This run uses the ASAP7 PDK with modified .lib files. The gates' delay, capacitance and power values were changed, so the results differ from those of the original ASAP7. The other PDK files (.lef, .gds, wire RC) are unchanged.

===== config.mk =====
export PLATFORM = asap7
export DESIGN_NAME = mem_access_stage_flat
export DESIGN_NICKNAME = d
export VERILOG_FILES = /design/src/rtl/mem_access_stage_if.sv /design/src/rtl/mem_access_stage.sv /design/src/flat_wrapper.sv
export SDC_FILE = /design/constraint.sdc
export NUM_CORES = 1
export LEC_CHECK = 0
export BUFFER_PORTS_ARGS = -buffer_cell BUFx4_ASAP7_75t_R
export CORE_ASPECT_RATIO = 1.25
export CORE_MARGIN = 1.2
export CORE_UTILIZATION = 40
export CORNER = TC
export CTS_BUF_LIST = BUFx4_ASAP7_75t_R BUFx8_ASAP7_75t_R
export DETAILED_ROUTE_END_ITERATION = 10
export GPL_ROUTABILITY_DRIVEN = 0
export GPL_TIMING_DRIVEN = 0
export PLACE_DENSITY = 0.77
export SLEW_MARGIN = 40
export SYNTH_ARGS = -nofsm -noshare
export SYNTH_HDL_FRONTEND = slang
export SYNTH_SLANG_ARGS = --single-unit
export TC_NLDM_LIB_FILES = /design/modified/asap7sc7p5t_AO_RVT_TT_nldm_211120.lib /design/modified/asap7sc7p5t_INVBUF_RVT_TT_nldm_220122.lib /design/modified/asap7sc7p5t_OA_RVT_TT_nldm_211120.lib /design/modified/asap7sc7p5t_SIMPLE_RVT_TT_nldm_211120.lib /design/modified/asap7sc7p5t_SEQ_RVT_TT_nldm_220123.lib
export TNS_END_PERCENT = 10

===== constraint.sdc =====
# times in ps, capacitances in fF
create_clock -name clock -period 630 [get_ports clock]
set_clock_uncertainty 10 [all_clocks]
set_input_delay 94.5 -clock clock [delete_from_list [all_inputs] [get_ports clock]]
set_output_delay 94.5 -clock clock [all_outputs]
set_load 1 [all_outputs]

===== src/rtl/mem_access_stage_if.sv =====
// Data-memory request/acknowledge bus between the MEM stage and data memory.
// Requests are held until ack, which allows memory of any latency.
interface mem_access_stage_if;
  logic        req;
  logic        we;
  logic [31:0] addr;
  logic [31:0] wdata;
  logic [31:0] rdata;
  logic        ack;

  modport master (output req, we, addr, wdata, input  rdata, ack);
  modport slave  (input  req, we, addr, wdata, output rdata, ack);
endinterface


===== src/rtl/mem_access_stage.sv =====
// MEM stage: runs variable-latency load/store accesses over a req/ack bus,
// stalls upstream while an access is outstanding, and registers results toward WB.
module mem_access_stage #(
  parameter int TIMEOUT_CYCLES = 255
) (
  input  logic                clock,
  input  logic                startin,
  input  logic [31:0]         alu_result_input,
  input  logic [31:0]         read_data_2_input,
  input  logic [4:0]          write_register_input,
  input  logic [1:0]          WB_input,
  input  logic [1:0]          MEM_input,
  mem_access_stage_if.master  dmem,
  output logic                stall,
  output logic [31:0]         alu_result_output,
  output logic [31:0]         read_data_output,
  output logic [4:0]          write_register_output,
  output logic [1:0]          WB_output,
  output logic                misaligned,
  output logic                mem_timeout
);
  localparam int CW = $clog2(TIMEOUT_CYCLES + 1);

  typedef enum logic {IDLE, ACCESS} state_e;

  state_e        state_q, state_d;
  logic [CW-1:0] cnt_q, cnt_d;
  logic [31:0]   addr_q, addr_d, wdata_q, wdata_d;
  logic          we_q, we_d;
  logic [31:0]   alu_q, alu_d, rd_q, rd_d;
  logic [4:0]    wreg_q, wreg_d;
  logic [1:0]    wb_q, wb_d;
  logic          mis_q, mis_d, tmo_q, tmo_d;

  logic access_req, addr_misal, timeout_hit;

  assign access_req  = MEM_input[1] ^ MEM_input[0];
  assign addr_misal  = |alu_result_input[1:0];
  assign timeout_hit = (state_q == ACCESS) && (cnt_q == CW'(TIMEOUT_CYCLES - 1)) && !dmem.ack;

  always_comb begin
    state_d = state_q;
    cnt_d   = cnt_q;
    addr_d  = addr_q;
    wdata_d = wdata_q;
    we_d    = we_q;
    alu_d   = alu_q;
    rd_d    = rd_q;
    wreg_d  = wreg_q;
    wb_d    = 2'b00;
    mis_d   = 1'b0;
    tmo_d   = 1'b0;
    stall   = 1'b0;
    unique case (state_q)
      IDLE: begin
        alu_d  = alu_result_input;
        wreg_d = write_register_input;
        rd_d   = 32'd0;
        if (MEM_input == 2'b00) begin
          wb_d = WB_input;
        end else if (access_req && addr_misal) begin
          mis_d = 1'b1;
        end else if (access_req) begin
          // Upstream stays frozen, so the WB fields are picked up again at completion.
          stall   = 1'b1;
          addr_d  = alu_result_input;
          wdata_d = read_data_2_input;
          we_d    = MEM_input[0];
          cnt_d   = '0;
          state_d = ACCESS;
        end
      end
      ACCESS: begin
        stall = !dmem.ack && !timeout_hit;
        if (dmem.ack) begin
          alu_d   = alu_result_input;
          wreg_d  = write_register_input;
          wb_d    = WB_input;
          rd_d    = we_q ? 32'd0 : dmem.rdata;
          state_d = IDLE;
        end else if (timeout_hit) begin
          tmo_d   = 1'b1;
          state_d = IDLE;
        end else begin
          cnt_d = cnt_q + 1'b1;
        end
      end
      default: state_d = IDLE;
    endcase
  end

  always_ff @(posedge clock) begin
    if (startin) begin
      state_q <= IDLE;
      cnt_q   <= '0;
      addr_q  <= '0;
      wdata_q <= '0;
      we_q    <= 1'b0;
      alu_q   <= '0;
      rd_q    <= '0;
      wreg_q  <= '0;
      wb_q    <= '0;
      mis_q   <= 1'b0;
      tmo_q   <= 1'b0;
    end else begin
      state_q <= state_d;
      cnt_q   <= cnt_d;
      addr_q  <= addr_d;
      wdata_q <= wdata_d;
      we_q    <= we_d;
      alu_q   <= alu_d;
      rd_q    <= rd_d;
      wreg_q  <= wreg_d;
      wb_q    <= wb_d;
      mis_q   <= mis_d;
      tmo_q   <= tmo_d;
    end
  end

  assign dmem.req              = (state_q == ACCESS);
  assign dmem.we               = we_q;
  assign dmem.addr             = addr_q;
  assign dmem.wdata            = wdata_q;
  assign alu_result_output     = alu_q;
  assign read_data_output      = rd_q;
  assign write_register_output = wreg_q;
  assign WB_output             = wb_q;
  assign misaligned            = mis_q;
  assign mem_timeout           = tmo_q;
endmodule


===== src/flat_wrapper.sv =====
// flat-port wrapper written by rule: the top's interface ports become plain ports
module mem_access_stage_flat 
#(
  parameter int TIMEOUT_CYCLES = 255
)
  (clock, startin, alu_result_input, read_data_2_input, write_register_input, WB_input, MEM_input, stall, alu_result_output, read_data_output, write_register_output, WB_output, misaligned, mem_timeout, dmem_req, dmem_we, dmem_addr, dmem_wdata, dmem_rdata, dmem_ack);
  mem_access_stage_if dmem_i ();
  input  logic clock;
  input  logic startin;
  input  logic [31:0] alu_result_input;
  input  logic [31:0] read_data_2_input;
  input  logic [4:0] write_register_input;
  input  logic [1:0] WB_input;
  input  logic [1:0] MEM_input;
  output logic stall;
  output logic [31:0] alu_result_output;
  output logic [31:0] read_data_output;
  output logic [4:0] write_register_output;
  output logic [1:0] WB_output;
  output logic misaligned;
  output logic mem_timeout;
  output wire logic [$bits(dmem_i.req)-1:0] dmem_req;
  output wire logic [$bits(dmem_i.we)-1:0] dmem_we;
  output wire logic [$bits(dmem_i.addr)-1:0] dmem_addr;
  output wire logic [$bits(dmem_i.wdata)-1:0] dmem_wdata;
  input wire logic [$bits(dmem_i.rdata)-1:0] dmem_rdata;
  input wire logic [$bits(dmem_i.ack)-1:0] dmem_ack;
  assign dmem_req = dmem_i.req;
  assign dmem_we = dmem_i.we;
  assign dmem_addr = dmem_i.addr;
  assign dmem_wdata = dmem_i.wdata;
  assign dmem_i.rdata = dmem_rdata;
  assign dmem_i.ack = dmem_ack;
  mem_access_stage #(.TIMEOUT_CYCLES(TIMEOUT_CYCLES)) u_core (.clock(clock), .startin(startin), .alu_result_input(alu_result_input), .read_data_2_input(read_data_2_input), .write_register_input(write_register_input), .WB_input(WB_input), .MEM_input(MEM_input), .dmem(dmem_i), .stall(stall), .alu_result_output(alu_result_output), .read_data_output(read_data_output), .write_register_output(write_register_output), .WB_output(WB_output), .misaligned(misaligned), .mem_timeout(mem_timeout));
endmodule

===== asap7_excerpts/config.mk =====
# Some lines of asap7/config.mk
# The design's config.mk overrides what is set with ?=.
export DONT_USE_CELLS          = *x1p*_ASAP7* *xp*_ASAP7*
export DONT_USE_CELLS          += SDF* ICG*
export PLACE_DENSITY ?= 0.60
export MIN_ROUTING_LAYER       ?= M2
export MIN_CLK_ROUTING_LAYER   ?= M4
export MAX_ROUTING_LAYER       ?= M7

===== asap7_excerpts/tech.lef =====
# Some lines of asap7/lef/asap7_tech_1x_201209.lef
LAYER M2
  TYPE ROUTING ;
  DIRECTION HORIZONTAL ;
  WIDTH 0.018 ;
  PITCH 0.045 0.036 ;
END M2
LAYER M3
  TYPE ROUTING ;
  DIRECTION VERTICAL ;
  PITCH 0.036 ;
  WIDTH 0.018 ;
END M3
LAYER M4
  TYPE ROUTING ;
  DIRECTION HORIZONTAL ;
  PITCH 0.048 ;
  WIDTH 0.024 ;
END M4
LAYER M5
  TYPE ROUTING ;
  DIRECTION VERTICAL ;
  PITCH 0.048 ;
  WIDTH 0.024 ;
END M5
LAYER M6
  TYPE ROUTING ;
  DIRECTION HORIZONTAL ;
  PITCH 0.064 ;
  WIDTH 0.032 ;
END M6
LAYER M7
  TYPE ROUTING ;
  DIRECTION VERTICAL ;
  PITCH 0.064 ;
  WIDTH 0.032 ;
  TYPE ROUTING ;
  DIRECTION VERTICAL ;
END M7
# Some lines of asap7/lef/asap7sc7p5t_28_R_1x_220121a.lef
SITE asap7sc7p5t
  CLASS CORE ;
  SIZE 0.054 BY 0.270 ;
END asap7sc7p5t

===== asap7_excerpts/setRC.tcl =====
# Some lines of asap7/setRC.tcl
# Resistance in kohm and capacitance in fF, per um of wire. Final timing uses extracted values instead.
set_layer_rc -layer M2 -resistance 4.62311E-02 -capacitance 1.84542E-01
set_layer_rc -layer M3 -resistance 3.63251E-02 -capacitance 1.53955E-01
set_layer_rc -layer M4 -resistance 2.03083E-02 -capacitance 1.89434E-01
set_layer_rc -layer M5 -resistance 1.93005E-02 -capacitance 1.71593E-01
set_layer_rc -layer M6 -resistance 1.18619E-02 -capacitance 1.76146E-01
set_layer_rc -layer M7 -resistance 1.25311E-02 -capacitance 1.47030E-01
set_wire_rc -signal -resistance 3.23151E-02 -capacitance 1.73323E-01
set_wire_rc -clock -resistance 5.13971E-02 -capacitance 1.44549E-01

===== asap7_excerpts/modified/cells.lib =====
/* Modified .lib (not the original ASAP7 values) */
/* An excerpt, not the whole library; the values are the modified ones that the flow read. Cells:
   for some kinds of gate, the type with the most total area after synthesis of the first run. It
   also covers part of the worst setup path after layout of the first run. Delay tables are given
   for some arcs of that path, cut to the rows and columns near its slews and loads. The other
   tables are samples, cut to their first index points. Units and nominal conditions, the same in
   each file, are given once. Everything else is left out. */
/* /design/modified/asap7sc7p5t_AO_RVT_TT_nldm_211120.lib (modified) */
library (asap7sc7p5t_AO_RVT_TT_nldm_211120) {
  delay_model : table_lookup;
  capacitive_load_unit (1,ff);
  leakage_power_unit : "1pW";
  time_unit : "1ps";
  voltage_unit : "1V";
  input_threshold_pct_fall : 50;
  input_threshold_pct_rise : 50;
  nom_voltage : 0.7;
  output_threshold_pct_fall : 50;
  output_threshold_pct_rise : 50;
  slew_lower_threshold_pct_fall : 10;
  slew_lower_threshold_pct_rise : 10;
  slew_upper_threshold_pct_fall : 90;
  slew_upper_threshold_pct_rise : 90;
  lu_table_template (delay_template_7x7_x1) {
    variable_1 : input_net_transition;
    variable_2 : total_output_net_capacitance;
  }
  cell (AO32x1_ASAP7_75t_R) {
    area : 0.11664;
    leakage_power () {
      value : 64.2319;
    }
    pin (Y) {
      direction : output;
      function : "(A1 * A2 * A3) + (B1 * B2)";
      max_capacitance : 46.08;
    }
    pin (A1) {
      direction : input;
      capacitance : 0.341631;
      rise_capacitance : 0.338987;
      fall_capacitance : 0.341631;
    }
    pin (A2) {
      direction : input;
      capacitance : 0.283473;
      rise_capacitance : 0.283473;
      fall_capacitance : 0.280964;
    }
    pin (A3) {
      direction : input;
      capacitance : 0.316422;
      rise_capacitance : 0.316422;
      fall_capacitance : 0.313515;
    }
    pin (B1) {
      direction : input;
      capacitance : 0.301275;
      rise_capacitance : 0.301275;
      fall_capacitance : 0.301265;
    }
    pin (B2) {
      direction : input;
      capacitance : 0.27277;
      rise_capacitance : 0.27277;
      fall_capacitance : 0.268922;
    }
  }
  cell (AOI21x1_ASAP7_75t_R) {
    area : 0.11664;
    pin (Y) {
      direction : output;
      function : "(!A1 * !B) + (!A2 * !B)";
      max_capacitance : 23.04;
      timing () {
        related_pin : "A1";
        timing_sense : negative_unate;
        timing_type : combinational;
        cell_rise (delay_template_7x7_x1) {
          index_1 ("10, 20, 40");
          index_2 ("2.88, 5.76");
          values ( \
            "19.5351, 30.6921", \
            "22.0348, 33.2986", \
            "26.7953, 38.3699" \
          );
        }
      }
    }
    pin (A1) {
      direction : input;
      capacitance : 0.756514;
      rise_capacitance : 0.747204;
      fall_capacitance : 0.756514;
    }
    pin (A2) {
      direction : input;
      capacitance : 0.655037;
      rise_capacitance : 0.655037;
      fall_capacitance : 0.654476;
    }
    pin (B) {
      direction : input;
      capacitance : 0.771372;
      rise_capacitance : 0.771372;
      fall_capacitance : 0.770032;
    }
  }
}
/* /design/modified/asap7sc7p5t_INVBUF_RVT_TT_nldm_220122.lib (modified) */
library (asap7sc7p5t_INVBUF_RVT_TT_nldm_211120) {
  lu_table_template (delay_template_7x7_x1) {
    variable_1 : input_net_transition;
    variable_2 : total_output_net_capacitance;
  }
  power_lut_template (power_template_7x7_x1) {
    variable_1 : input_transition_time;
    variable_2 : total_output_net_capacitance;
  }
  cell (BUFx2_ASAP7_75t_R) {
    area : 0.0729;
    leakage_power () {
      value : 62.756;
    }
    pin (Y) {
      direction : output;
      function : "A";
      max_capacitance : 92.16;
      internal_power () {
        related_pin : "A";
        rise_power (power_template_7x7_x1) {
          index_1 ("5, 10, 20");
          index_2 ("1.44, 2.88");
          values ( \
            "0.199862, 0.20942", \
            "0.19567, 0.204434", \
            "0.186945, 0.19254" \
          );
        }
      }
    }
    pin (A) {
      direction : input;
      capacitance : 0.454137;
      rise_capacitance : 0.454137;
      fall_capacitance : 0.454095;
    }
  }
  cell (BUFx3_ASAP7_75t_R) {
    area : 0.08748;
    pin (Y) {
      direction : output;
      function : "A";
      max_capacitance : 92.16;
      timing () {
        related_pin : "A";
        timing_sense : positive_unate;
        timing_type : combinational;
        cell_rise (delay_template_7x7_x1) {
          index_1 ("5, 10, 20");
          index_2 ("5.76, 11.52");
          values ( \
            "17.7911, 24.1706", \
            "19.2147, 25.6013", \
            "21.8384, 28.1566" \
          );
        }
      }
    }
    pin (A) {
      direction : input;
      capacitance : 0.535152;
      rise_capacitance : 0.535152;
      fall_capacitance : 0.535131;
    }
  }
  cell (INVx1_ASAP7_75t_R) {
    area : 0.04374;
    leakage_power () {
      value : 30.6953;
    }
    pin (Y) {
      direction : output;
      function : "!A";
      max_capacitance : 46.08;
      timing () {
        related_pin : "A";
        timing_sense : negative_unate;
        timing_type : combinational;
        cell_fall (delay_template_7x7_x1) {
          index_1 ("20, 40, 80");
          index_2 ("0.72, 1.44");
          values ( \
            "8.59018, 11.3682", \
            "11.2786, 15.1492", \
            "14.7539, 20.1602" \
          );
        }
      }
    }
    pin (A) {
      direction : input;
      capacitance : 0.545537;
      rise_capacitance : 0.545537;
      fall_capacitance : 0.545289;
    }
  }
}
/* /design/modified/asap7sc7p5t_OA_RVT_TT_nldm_211120.lib (modified) */
library (asap7sc7p5t_OA_RVT_TT_nldm_211120) {
  lu_table_template (delay_template_7x7_x1) {
    variable_1 : input_net_transition;
    variable_2 : total_output_net_capacitance;
  }
  power_lut_template (power_template_7x7_x1) {
    variable_1 : input_transition_time;
    variable_2 : total_output_net_capacitance;
  }
  cell (OA211x2_ASAP7_75t_R) {
    area : 0.11664;
    leakage_power () {
      value : 77.6385;
    }
    pin (Y) {
      direction : output;
      function : "(A1 * B * C) + (A2 * B * C)";
      max_capacitance : 92.16;
      timing () {
        related_pin : "A1";
        timing_sense : positive_unate;
        timing_type : combinational;
        cell_rise (delay_template_7x7_x1) {
          index_1 ("5, 10");
          index_2 ("1.44, 2.88, 5.76");
          values ( \
            "25.5282, 29.5909, 36.374", \
            "26.8955, 30.9633, 37.7383" \
          );
        }
      }
      internal_power () {
        related_pin : "C";
        when : "(!A1 * A2 * B)";
        rise_power (power_template_7x7_x1) {
          index_1 ("5, 10");
          index_2 ("1.44, 2.88, 5.76");
          values ( \
            "0.240835, 0.248746, 0.258853", \
            "0.238313, 0.246402, 0.257203" \
          );
        }
      }
    }
    pin (A1) {
      direction : input;
      capacitance : 0.434402;
      rise_capacitance : 0.429979;
      fall_capacitance : 0.434402;
    }
    pin (A2) {
      direction : input;
      capacitance : 0.460048;
      rise_capacitance : 0.459819;
      fall_capacitance : 0.460048;
    }
    pin (B) {
      direction : input;
      capacitance : 0.350493;
      rise_capacitance : 0.350493;
      fall_capacitance : 0.344919;
    }
    pin (C) {
      direction : input;
      capacitance : 0.359964;
      rise_capacitance : 0.359964;
      fall_capacitance : 0.352312;
    }
  }
}
/* /design/modified/asap7sc7p5t_SIMPLE_RVT_TT_nldm_211120.lib (modified) */
library (asap7sc7p5t_SIMPLE_RVT_TT_nldm_211120) {
  lu_table_template (delay_template_7x7_x1) {
    variable_1 : input_net_transition;
    variable_2 : total_output_net_capacitance;
  }
  cell (AND3x1_ASAP7_75t_R) {
    area : 0.08748;
    leakage_power () {
      value : 54.4104;
    }
    pin (Y) {
      direction : output;
      function : "(A * B * C)";
      max_capacitance : 46.08;
      timing () {
        related_pin : "A";
        timing_sense : positive_unate;
        timing_type : combinational;
        cell_rise (delay_template_7x7_x1) {
          index_1 ("5, 10");
          index_2 ("0.72, 1.44");
          values ( \
            "15.9893, 18.7505", \
            "16.9353, 19.731" \
          );
        }
      }
    }
    pin (A) {
      direction : input;
      capacitance : 0.542575;
      rise_capacitance : 0.541974;
      fall_capacitance : 0.542575;
    }
    pin (B) {
      direction : input;
      capacitance : 0.508774;
      rise_capacitance : 0.508774;
      fall_capacitance : 0.497813;
    }
    pin (C) {
      direction : input;
      capacitance : 0.508107;
      rise_capacitance : 0.508107;
      fall_capacitance : 0.496135;
    }
  }
  cell (NAND2x1_ASAP7_75t_R) {
    area : 0.08748;
    leakage_power () {
      value : 78.4625;
    }
    pin (Y) {
      direction : output;
      function : "(!A) + (!B)";
      max_capacitance : 46.08;
      timing () {
        related_pin : "A";
        timing_sense : negative_unate;
        timing_type : combinational;
        cell_rise (delay_template_7x7_x1) {
          index_1 ("5, 10, 20");
          index_2 ("0.72, 1.44, 2.88");
          values ( \
            "9.13185, 11.7403, 16.8281", \
            "10.6414, 13.3355, 18.4063", \
            "13.8606, 16.504, 21.6375" \
          );
        }
      }
    }
    pin (A) {
      direction : input;
      capacitance : 0.693128;
      rise_capacitance : 0.693128;
      fall_capacitance : 0.66778;
    }
    pin (B) {
      direction : input;
      capacitance : 0.693232;
      rise_capacitance : 0.69219;
      fall_capacitance : 0.693232;
    }
  }
  cell (NOR2x1_ASAP7_75t_R) {
    area : 0.08748;
    leakage_power () {
      value : 66.4709;
    }
    pin (Y) {
      direction : output;
      function : "(!A * !B)";
      max_capacitance : 46.08;
    }
    pin (A) {
      direction : input;
      capacitance : 0.75102;
      rise_capacitance : 0.722807;
      fall_capacitance : 0.75102;
    }
    pin (B) {
      direction : input;
      capacitance : 0.762885;
      rise_capacitance : 0.762885;
      fall_capacitance : 0.761033;
    }
  }
  cell (NOR2x2_ASAP7_75t_R) {
    area : 0.1458;
    pin (Y) {
      direction : output;
      function : "(!A * !B)";
      max_capacitance : 92.16;
      timing () {
        related_pin : "A";
        timing_sense : negative_unate;
        timing_type : combinational;
        cell_fall (delay_template_7x7_x1) {
          index_1 ("10, 20, 40");
          index_2 ("5.76, 11.52");
          values ( \
            "19.1421, 29.4039", \
            "22.9666, 33.1737", \
            "30.2333, 40.8148" \
          );
        }
      }
    }
    pin (A) {
      direction : input;
      capacitance : 1.44809;
      rise_capacitance : 1.39698;
      fall_capacitance : 1.44809;
    }
    pin (B) {
      direction : input;
      capacitance : 1.53812;
      rise_capacitance : 1.53812;
      fall_capacitance : 1.53264;
    }
  }
  cell (OR2x2_ASAP7_75t_R) {
    area : 0.08748;
    leakage_power () {
      value : 96.119;
    }
    pin (Y) {
      direction : output;
      function : "(A) + (B)";
      max_capacitance : 92.16;
      timing () {
        related_pin : "A";
        timing_sense : positive_unate;
        timing_type : combinational;
        cell_rise (delay_template_7x7_x1) {
          index_1 ("5, 10");
          index_2 ("1.44, 2.88");
          values ( \
            "13.6438, 16.1316", \
            "14.9447, 17.4443" \
          );
        }
      }
    }
    pin (A) {
      direction : input;
      capacitance : 0.50165;
      rise_capacitance : 0.490503;
      fall_capacitance : 0.50165;
    }
    pin (B) {
      direction : input;
      capacitance : 0.515556;
      rise_capacitance : 0.515556;
      fall_capacitance : 0.514363;
    }
  }
  cell (XOR2x1_ASAP7_75t_R) {
    area : 0.17496;
    leakage_power () {
      value : 118.356;
    }
    pin (Y) {
      direction : output;
      function : "(A * !B) + (!A * B)";
      max_capacitance : 46.08;
      timing () {
        related_pin : "A";
        timing_sense : positive_unate;
        timing_type : combinational;
        when : "!B";
        cell_rise (delay_template_7x7_x1) {
          index_1 ("5, 10, 20");
          index_2 ("0.72, 1.44");
          values ( \
            "17.7052, 20.9526", \
            "19.4664, 22.6501", \
            "22.7775, 25.9294" \
          );
        }
      }
    }
    pin (A) {
      direction : input;
      capacitance : 1.10887;
      rise_capacitance : 1.10887;
      fall_capacitance : 1.09703;
    }
    pin (B) {
      direction : input;
      capacitance : 1.11148;
      rise_capacitance : 1.11148;
      fall_capacitance : 1.08098;
    }
  }
}
/* /design/modified/asap7sc7p5t_SEQ_RVT_TT_nldm_220123.lib (modified) */
library (asap7sc7p5t_SEQ_RVT_TT_nldm_220123) {
  lu_table_template (delay_template_7x7) {
    variable_1 : input_net_transition;
    variable_2 : total_output_net_capacitance;
  }
  power_lut_template (passive_power_template_7x1) {
    variable_1 : input_transition_time;
  }
  cell (DFFHQNx1_ASAP7_75t_R) {
    area : 0.2916;
    leakage_power () {
      value : 107.976;
    }
    pin (QN) {
      direction : output;
      function : "IQN";
      max_capacitance : 46.08;
      timing () {
        related_pin : "CLK";
        timing_sense : non_unate;
        timing_type : rising_edge;
        cell_rise (delay_template_7x7) {
          index_1 ("10, 20, 40");
          index_2 ("0.72, 1.44, 2.88");
          values ( \
            "47.153, 51.885, 59.585", \
            "50.3135, 55.0469, 62.746", \
            "55.5523, 60.2878, 67.9924" \
          );
        }
      }
    }
    pin (CLK) {
      direction : input;
      capacitance : 0.370294;
      rise_capacitance : 0.370084;
      fall_capacitance : 0.370294;
      internal_power () {
        when : "(!D * !QN)";
        fall_power (passive_power_template_7x1) {
          index_1 ("5, 10");
          values ( \
            "0.728773, 0.724414" \
          );
        }
      }
    }
    pin (D) {
      direction : input;
      capacitance : 0.435881;
      rise_capacitance : 0.435881;
      fall_capacitance : 0.433451;
    }
    ff (IQN,IQNN) {
      clocked_on : "CLK";
      next_state : "!D";
    }
  }
}

The following results are with the modified .lib, not the original.
Cells and area after synthesis of the first run, for the excerpt's cell types
{"cell_type": "DFFHQNx1", "count": 147, "total_area_um2": 42.865}
{"cell_type": "OA211x2", "count": 101, "total_area_um2": 11.781}
{"cell_type": "BUFx2", "count": 142, "total_area_um2": 10.352}
{"cell_type": "OR2x2", "count": 102, "total_area_um2": 8.923}
{"cell_type": "INVx1", "count": 148, "total_area_um2": 6.474}
{"cell_type": "AO32x1", "count": 33, "total_area_um2": 3.849}
{"cell_type": "AND3x1", "count": 7, "total_area_um2": 0.612}
{"cell_type": "NAND2x1", "count": 6, "total_area_um2": 0.525}
{"cell_type": "NOR2x1", "count": 6, "total_area_um2": 0.525}
{"cell_type": "BUFx3", "count": 5, "total_area_um2": 0.437}
{"cell_type": "AOI21x1", "count": 2, "total_area_um2": 0.233}
{"cell_type": "XOR2x1", "count": 1, "total_area_um2": 0.175}
{"cell_type": "NOR2x2", "count": 1, "total_area_um2": 0.146}
{"cell_type": "types not in the excerpt (13)", "count": 68, "total_area_um2": 8.427}
{"cell_type": "total", "count": 769, "total_area_um2": 95.324}

Worst setup path after layout of the first run, arc by arc
With extracted wires. A load is pins plus wire; the timer also models wire resistance, so a delay can differ from the table's value at that load.
{"block": "layout_launch", "kind": "register to output", "launch_clock_arrival_ps": 58.9}
{"cell_type": "DFFHQNx1", "pins": "CLK -> QN", "edges": "rise -> rise", "input_wire_delay_ps": 0.0, "input_slew_ps": 12.4, "load_fF": 0.55, "cell_delay_ps": 46.8, "t_out_ps": 105.8}
{"cell_type": "BUFx3", "pins": "A -> Y", "edges": "rise -> rise", "input_wire_delay_ps": 0.0, "input_slew_ps": 15.4, "load_fF": 7.63, "cell_delay_ps": 22.3, "t_out_ps": 128.1}
{"cell_type": "NOR2x2", "pins": "A -> Y", "edges": "rise -> fall", "input_wire_delay_ps": 0.7, "input_slew_ps": 22.4, "load_fF": 8.14, "cell_delay_ps": 27.2, "t_out_ps": 156.0}
{"cell_type": "BUFx2", "pins": "A -> Y", "edges": "fall -> fall", "input_wire_delay_ps": 2.3, "input_slew_ps": 39.7, "load_fF": 7.15, "cell_delay_ps": 32.5, "t_out_ps": 190.8}
{"cell_type": "AOI21x1", "pins": "A1 -> Y", "edges": "fall -> rise", "input_wire_delay_ps": 1.4, "input_slew_ps": 25.3, "load_fF": 3.16, "cell_delay_ps": 24.3, "t_out_ps": 216.5}
{"cell_type": "INVx1", "pins": "A -> Y", "edges": "rise -> fall", "input_wire_delay_ps": 0.1, "input_slew_ps": 36.5, "load_fF": 1.24, "cell_delay_ps": 13.4, "t_out_ps": 230.0}
{"cell_type": "BUFx4", "pins": "A -> Y", "edges": "fall -> fall", "input_wire_delay_ps": 0.1, "input_slew_ps": 14.6, "load_fF": 1.39, "cell_delay_ps": 22.4, "t_out_ps": 252.5}
{"block": "layout_capture", "arrival_ps": 252.7, "required_time_ps": 525.5, "slack_ps": 272.8}

The following results are with the modified .lib, not the original.
==> flow_summary.json, run 1 <==
{
  "worst_pin_slew_ps": 61.1,
  "arrival_ps": 253,
  "final-max-slew-violation-count": 0,
  "synth-xor-area-share_pct": 0.352,
  "yosysTopAreaCell": "DFFHQNx1",
  "post_drt_wl_per_cell_um": 1.93,
  "num-fill-cells": 1215,
  "finalHoldViolations": 0,
  "synth-seq-cells": 147,
  "ys.flop_type": "DFFHQNx1",
  "grt_use_m4_pct": 3.96,
  "fp.dieW_um": 16.2,
  "placed_area_um2": 124,
  "cts_tree": "built",
  "startpoint": "u_core.dmem.req$_SDFF_PP0_",
  "wl_um": 2260,
  "avgSynthCellArea_um2": 0.124,
  "first_global_vias": 6713,
  "m3_usage_pct": 16.9,
  "design.core.area_um2": 233,
  "ys_seq_area_share_pct": 45.0,
  "fin_nets": 1143,
  "track_usage_pct": 8.64,
  "worst_hold_path.endpoint": "u_core.dmem.addr[0]$_SDFFE_PP0P_",
  "multi_input_area_um2": 30.2,
  "dp_hpwl_um": 1780,
  "diodes": 0,
  "cts_setup_buffers": 0,
  "syn-num-nets": 877,
  "peakVddDrop_mv": 1.89,
  "p_per_area_mw_per_mm2": 5470,
  "io_buffers": 247,
  "synthCells": 769,
  "max-cap-violations": 0,
  "cp-end-kind": "primary output",
  "synth_common_cells": "INVx1 (148), DFFHQNx1 (147), BUFx2 (142)",
  "grt_use_m2_pct": 16.6,
  "power_frac_seq_pct": 53.9,
  "ff2ff_setup_slack_ps": 405,
  "overflow": 0,
  "switching_share_pct": 17.9,
  "cp_max_fo": 10,
  "rsz0062_at_grt": "false",
  "p_int_mw": 0.575,
  "grt_pass1_wl_um": 3470,
  "async_flop_share_pct": 0,
  "synth_simple_gate_area_share_pct": 13.4,
  "synthDistinctLibCells": 26,
  "cts-hold-fix-buffers": 0,
  "die_h_um": 19.7,
  "firstDrtPassIters": 4,
  "ctsLongestPathBuffers": 2,
  "final_area_um2": 128,
  "yosys_warnings": 1,
  "max_slew_margin_pct": 80.9,
  "worstHoldStart": "u_core.dmem.addr[0]$_SDFFE_PP0P_",
  "syn_to_final_growth_pct": 34.4,
  "grt_max_degree": 17,
  "numClockSinks": 147,
  "synth_comb_area_leader": "buffers and inverters",
  "setup_viol": 0,
  "fmax_ghz": 2.80,
  "p_sw_mw": 0.125,
  "register_area_um2": 42.9,
  "period_share_pct": 56.7,
  "clk_latency_ps": 59,
  "initial_utilization_pct": 40.9,
  "synth_compound_area_share_pct": 17.9,
  "critPathKind": "register to primary output",
  "vias_per_cell": 6.01,
  "finalCriticalPeriod_ps": 357,
  "total_power_mw": 0.700,
  "reg2reg_depth": 6,
  "drt-m2-wl_um": 756,
  "synthesis.area_um2": 95.3,
  "drive_gt1_share_pct": 64.2,
  "clock_power_share_pct": 29.0,
  "p_leak_nw": 70.4,
  "timing.rr.end": "u_core.cnt_q[7]$_SDFFE_PP0P_",
  "worstHoldPathCells": 2,
  "synthAdderAreaFrac_pct": 0,
  "die_area_um2": 319,
  "tns_ps": 0,
  "num_vias": 7034,
  "cts-root-buf": "BUFx4",
  "wl_m4_um": 231,
  "power_frac_comb_pct": 17.1,
  "start_kind": "register",
  "cts_buffers": 17,
  "drtAntennaViolNets": 0,
  "io_pins": 248,
  "grt.busiest_layer": "M3",
  "synth.most_common_cell": "INVx1",
  "h-tree-depth": 4,
  "status": "completed",
  "min_path_type": "register to register",
  "drt_iter0_drc": 107,
  "post_cts_resized": 0,
  "synth_top_area_share_pct": 45.0,
  "r2r-start": "u_core.dmem.req$_SDFF_PP0_",
  "rows": 63,
  "clk_pin_slew_worst_paths_ps": 12,
  "crit_required_ps": 526,
  "dr_wl_m3_um": 1050,
  "yosys-top-cells-area": "DFFHQNx1 (45%), OA211x2 (12%), BUFx2 (11%), OR2x2 (9.4%), INVx1 (6.8%)",
  "drc_errors": 0
}
-- placed cells by master, fill, tap and decap left out, drive strengths merged --
| master | n |
|---|---|
| AOI211 | 1 |
| AO32 | 33 |
| NAND2 | 6 |
| AND3 | 7 |
| OR5 | 3 |
| AND2 | 4 |
| INV | 159 |
| BUF | 447 |
| OR3 | 4 |
| OAI21 | 1 |
| DFFHQN | 147 |
| AND4 | 3 |
| AOI21 | 2 |
| OR4 | 5 |
| NOR2 | 7 |
| OA21 | 4 |
| OR2 | 102 |
| OA211 | 101 |
| AO21 | 6 |
| NAND3 | 1 |
| XOR2 | 2 |
-- routing by layer --
metal	part of all wire [%]	vias to the layer above
M1	-	2869
M2	34	3581
M3	47	398
M4	10	186
M5	9.5	0
M6	0	0
M7	0	-
-- power by group through the flow --
stage	combinational [mW]	sequential, mW	clock (mW)
4_1_cts	0.121	0.377	0.206
3_3_place_gp	0.120	0.386	0
3_5_place_dp	0.121	0.386	0
2_1_floorplan	0.0685	0.386	0
6_report	0.120	0.377	0.203
5_1_grt	0.125	0.377	0.216
-- registers in the layout, indices dropped and copies added, names as in the netlist --
register / flops
u_core.write_register_output: 5
u_core.misaligned: 1
u_core.dmem.wdata: 32
u_core.dmem.we: 1
u_core.mem_timeout: 1
u_core.WB_output: 2
u_core.read_data_output: 32
u_core.dmem.addr: 32
u_core.dmem.req: 1
u_core.cnt_q: 8
u_core.alu_result_output: 32
-- cell type report --
type                            instances  share of cell area (%)
Sequential cell                       147                    33.5
Multi-Input combinational cell        292                    23.6
Timing Repair Buffer                  247                    19.7
Buffer                                181                    12.3
Inverter                              149                    5.10
Tap cell                              126                    2.87
Clock buffer                           19                    2.48
Clock inverter                         10                   0.580
-- worst max-delay path by stage --
stage / to / slack [ps] / cells past startpoint
after global placement: stall / 277 / 7
final: stall / 273 / 6
after detailed placement: stall / 278 / 7
after CTS: stall / 268 / 6
after floorplan: stall / 338 / 5
after global routing: stall / 257 / 6
-- cells by family (layout without fill, tap and decap cells) --
kind of cell | after synthesis | count (layout)
AO/OA/AOI/OAI | 148 | 148
flip-flops | 147 | 147
buffers and inverters | 330 | 606
AND/OR/NAND/NOR | 142 | 142
XOR/XNOR | 2 | 2
-- metrics by stage --
| step | hold slack, ps | cells | worst slack [ps] | utilization (%) |
|---|---|---|---|---|
| floorplan | 42.4 | 769 | 338 | - |
| global placement | 40.5 | 1142 | 277 | 53.2 |
| detailed placement | 40.5 | 1142 | 278 | 53.2 |
| CTS | 40.9 | 1171 | 268 | 54.9 |
| global route | 42.2 | 1171 | 257 | 54.9 |
| finish | 40.9 | 1171 | 273 | 54.9 |
-- worst max-delay path: stages, from the launching register on --
cell and delay (ps):
DFFHQNx1 47, BUFx3 22, NOR2x2 27, BUFx2 33
AOI21x1 24, INVx1 13, BUFx4 22
Note: power is estimated with default switching activity, not from simulation.
==> run 2: changes to the inputs <==
--- a/config.mk
+++ b/config.mk
@@ -5,6 +5,7 @@
 export SDC_FILE = /design/constraint.sdc
 export NUM_CORES = 1
 export LEC_CHECK = 0
+export ABC_AREA = 1
 export BUFFER_PORTS_ARGS = -buffer_cell BUFx4_ASAP7_75t_R
 export CORE_ASPECT_RATIO = 1.25
 export CORE_MARGIN = 1.2
@@ -14,7 +15,7 @@
 export DETAILED_ROUTE_END_ITERATION = 10
 export GPL_ROUTABILITY_DRIVEN = 0
 export GPL_TIMING_DRIVEN = 0
-export PLACE_DENSITY = 0.77
+export PLACE_DENSITY = 0.78
 export SLEW_MARGIN = 40
 export SYNTH_ARGS = -nofsm -noshare
 export SYNTH_HDL_FRONTEND = slang
==> constraint.sdc (replaced) <==
# times in ps, capacitances in fF
create_clock -name clock -period 370 [get_ports clock]
set_clock_uncertainty 10 [all_clocks]
set_input_delay 55.5 -clock clock [delete_from_list [all_inputs] [get_ports clock]]
set_output_delay 55.5 -clock clock [all_outputs]
set_load 1 [all_outputs]
The following results are with the modified .lib, not the original.
==> run 2 against run 1 <==
  * Cell area is 3.9% lower
  * Sequential cell count is the same
  * Die area fell by 4.5%
  * Global-route usage increased by 0.25 points
  * Critical path type unchanged
  * Critical endpoint unchanged
==> flow_summary.json, run 2 <==
{
  "cp_max_fo": 9,
  "overflow": 0,
  "tns_ps": 0,
  "r2r-start": "u_core.cnt_q[2]$_SDFFE_PP0P_",
  "max-cap-violations": 0,
  "synthesis.area_um2": 90.3,
  "final-max-slew-violation-count": 0,
  "avgSynthCellArea_um2": 0.131,
  "final_common_cell": "BUFx4",
  "rsz0062_at_grt": "false",
  "drc_errors": 0,
  "ff2ff_setup_slack_ps": 142,
  "clk_latency_ps": 59,
  "multi_input_area_um2": 34.0,
  "power_frac_seq_pct": 55.1,
  "fin_nets": 1064,
  "min_path_type": "primary input to register",
  "period_share_pct": 83.4,
  "design.core.area_um2": 221,
  "io_buffers": 246,
  "p_leak_nw": 60.1,
  "h-tree-depth": 4,
  "slowest_stage": "DFFHQNx1",
  "dr_wl_m3_um": 1040,
  "async_flop_share_pct": 0,
  "post_drt_wl_per_cell_um": 2.04,
  "dp_hpwl_um": 1780,
  "synth_common_cells": "INVx1 (150), DFFHQNx1 (147), AOI21x1 (75)",
  "numClockSinks": 147,
  "synthCells": 689,
  "critPathMaxStageDelay_ps": 59,
  "p_sw_mw": 0.228,
  "yosys_warnings": 1,
  "num_vias": 6743,
  "post_cts_resized": 0,
  "crit_required_ps": 305,
  "startpoint": "u_core.cnt_q[1]$_SDFFE_PP0P_",
  "ys_seq_area_share_pct": 47.5,
  "vias_per_cell": 6.19,
  "peakVddDrop_mv": 3.25,
  "start_kind": "register",
  "worstPathCellList": "INVx1, NAND2x1, INVx1, NAND2x1, OAI21x1, NAND2x2, BUFx4",
  "num-fill-cells": 1137,
  "worstHoldStart": "startin",
  "wl_um": 2220,
  "grt_pass1_wl_um": 3390,
  "p_per_area_mw_per_mm2": 9490,
  "syn_to_final_growth_pct": 36.4,
  "firstDrtPassIters": 4,
  "critPathKind": "register to primary output",
  "ys.flop_type": "DFFHQNx1",
  "fmax_ghz": 3.24,
  "yosys-top-cells-area": "DFFHQNx1 (47%), AOI21x1 (9.7%), OAI21x1 (9.0%), OA21x2 (7.8%), INVx1 (7.3%)",
  "clock_power_share_pct": 30.1,
  "diodes": 0,
  "die_h_um": 19.2,
  "synthDistinctLibCells": 24,
  "reg2reg_depth": 7,
  "endpoint": "stall",
  "fp.dieW_um": 15.8,
  "finalHoldViolations": 0,
  "synth.most_common_cell": "INVx1",
  "initial_utilization_pct": 41.0,
  "grt_max_degree": 17,
  "finalCriticalPeriod_ps": 309,
  "die_area_um2": 304,
  "cts_tree": "built",
  "arrival_ps": 243,
  "ctsLongestPathBuffers": 2,
  "clk_pin_slew_worst_paths_ps": 14,
  "syn-num-nets": 797,
  "first_global_vias": 6433,
  "status": "completed",
  "register_area_um2": 42.9,
  "drtAntennaViolNets": 0,
  "timing.rr.end": "u_core.cnt_q[4]$_SDFFE_PP0P_",
  "cts_buffers": 17,
  "synth_top_area_share_pct": 47.5,
  "synth-seq-cells": 147,
  "cts-root-buf": "BUFx4",
  "drt-m2-wl_um": 775,
  "wl_m4_um": 185,
  "track_usage_pct": 8.90,
  "power_frac_comb_pct": 14.8,
  "drt_iter0_drc": 134,
  "setup_viol": 0,
  "cp-end-kind": "primary output",
  "switching_share_pct": 19.5,
  "p_int_mw": 0.941,
  "hold-worst-slack_ps": 6.53,
  "io_pins": 248,
  "yosysTopAreaCell": "DFFHQNx1",
  "mostFrequentLayoutCells": "BUFx4 (248), INVx1 (150), DFFHQNx1 (147)",
  "worst_pin_slew_ps": 52.9,
  "drive_gt1_share_pct": 45.3,
  "rows": 61,
  "max_slew_margin_pct": 83.5
}
-- run 2: changes by cell type in the layout (fill, tap and decap cells not counted), sizes merged, moves of 5 or more --
cell	delta
OR4	-5
AOI21	+73
AO21	-5
BUF	-103
INV	+7
OA21	+65
NOR2	+9
NAND2	+18
OAI21	+69
OA211	-101
OR2	-102
-- run 2: kinds of logic after synthesis --
| kind of cell | Yosys count | share of synthesized area [%] |
|---|---|---|
| AO/OA/AOI/OAI | 251 | 31.4 |
| buffers and inverters | 232 | 14.9 |
| flip-flops | 147 | 47.5 |
| AND/OR/NAND/NOR | 59 | 6.26 |
-- run 2: cell type report --
cell class,instances,area share (%)
clock buffers,18,2.50
clock inverters,12,0.793
flip-flops and latches,147,34.8
inverters,154,5.52
repair buffers,248,20.5
multi-input cells,310,27.6
plain buffers,78,5.41
well taps,122,2.89
-- run 2: power groups by stage --
stage,clock [mW],sequential (mW),combinational [mW]
final,0.351,0.645,0.173
after global routing,0.370,0.645,0.181
after CTS,0.356,0.645,0.175
after detailed placement,0,0.661,0.174
after global placement,0,0.660,0.173
after floorplan,0,0.659,0.0850
-- run 2: timing repair --
item,in CTS,in global routing
hold buffers,0,2
setup buffers,0,0
endpoints found under the hold margin,0,2
-- run 2: critical path, delay by kind of cell (launching register included) --
kind                   cells  cell delay [ps]
DFF                        1               59
and+or+nand+nor            3               50
buffers and inverters      3               61
AOI/OAI and AO/OA          1               13
-- run 2: how the worst min path moves through the flow --
| stage | cells after the start | to |
|---|---|---|
| detailed placement | 1 | u_core.dmem.wdata[13]$_SDFFE_PP0P_ |
| global placement | 1 | u_core.dmem.addr[25]$_SDFFE_PP0P_ |
| global route | 2 | u_core.cnt_q[2]$_SDFFE_PP0P_ |
| CTS | 2 | u_core.WB_output[1]$_SDFF_PP0_ |
| finish | 2 | u_core.cnt_q[2]$_SDFFE_PP0P_ |
| floorplan | 1 | u_core.dmem.addr[10]$_SDFFE_PP0P_ |
-- run 2: stage by stage --
| step | utilization (%) | power, mW | cells | instance area [um^2] | setup WS [ps] |
|---|---|---|---|---|---|
| 5_1_grt | 55.9 | 1.20 | 1089 | 123 | 48.9 |
| 2_1_floorplan | - | 0.744 | 689 | 90.3 | 162 |
| 4_1_cts | 55.8 | 1.18 | 1087 | 123 | 59.4 |
| 6_report | 55.9 | 1.17 | 1089 | 123 | 61.3 |
| 3_5_place_dp | 53.9 | 0.835 | 1057 | 119 | 118 |
| 3_3_place_gp | 53.9 | 0.833 | 1057 | 119 | 117 |
-- run 2: metal layers --
layer  track usage [%]  up-vias  part of all wire (%)
M7                   0        -                     0
M5                5.30        0                   9.8
M1                   -     2714                     -
M2                17.8     3468                    35
M6                   0        0                     0
M4                3.39      183                   8.3
M3                17.4      378                    47
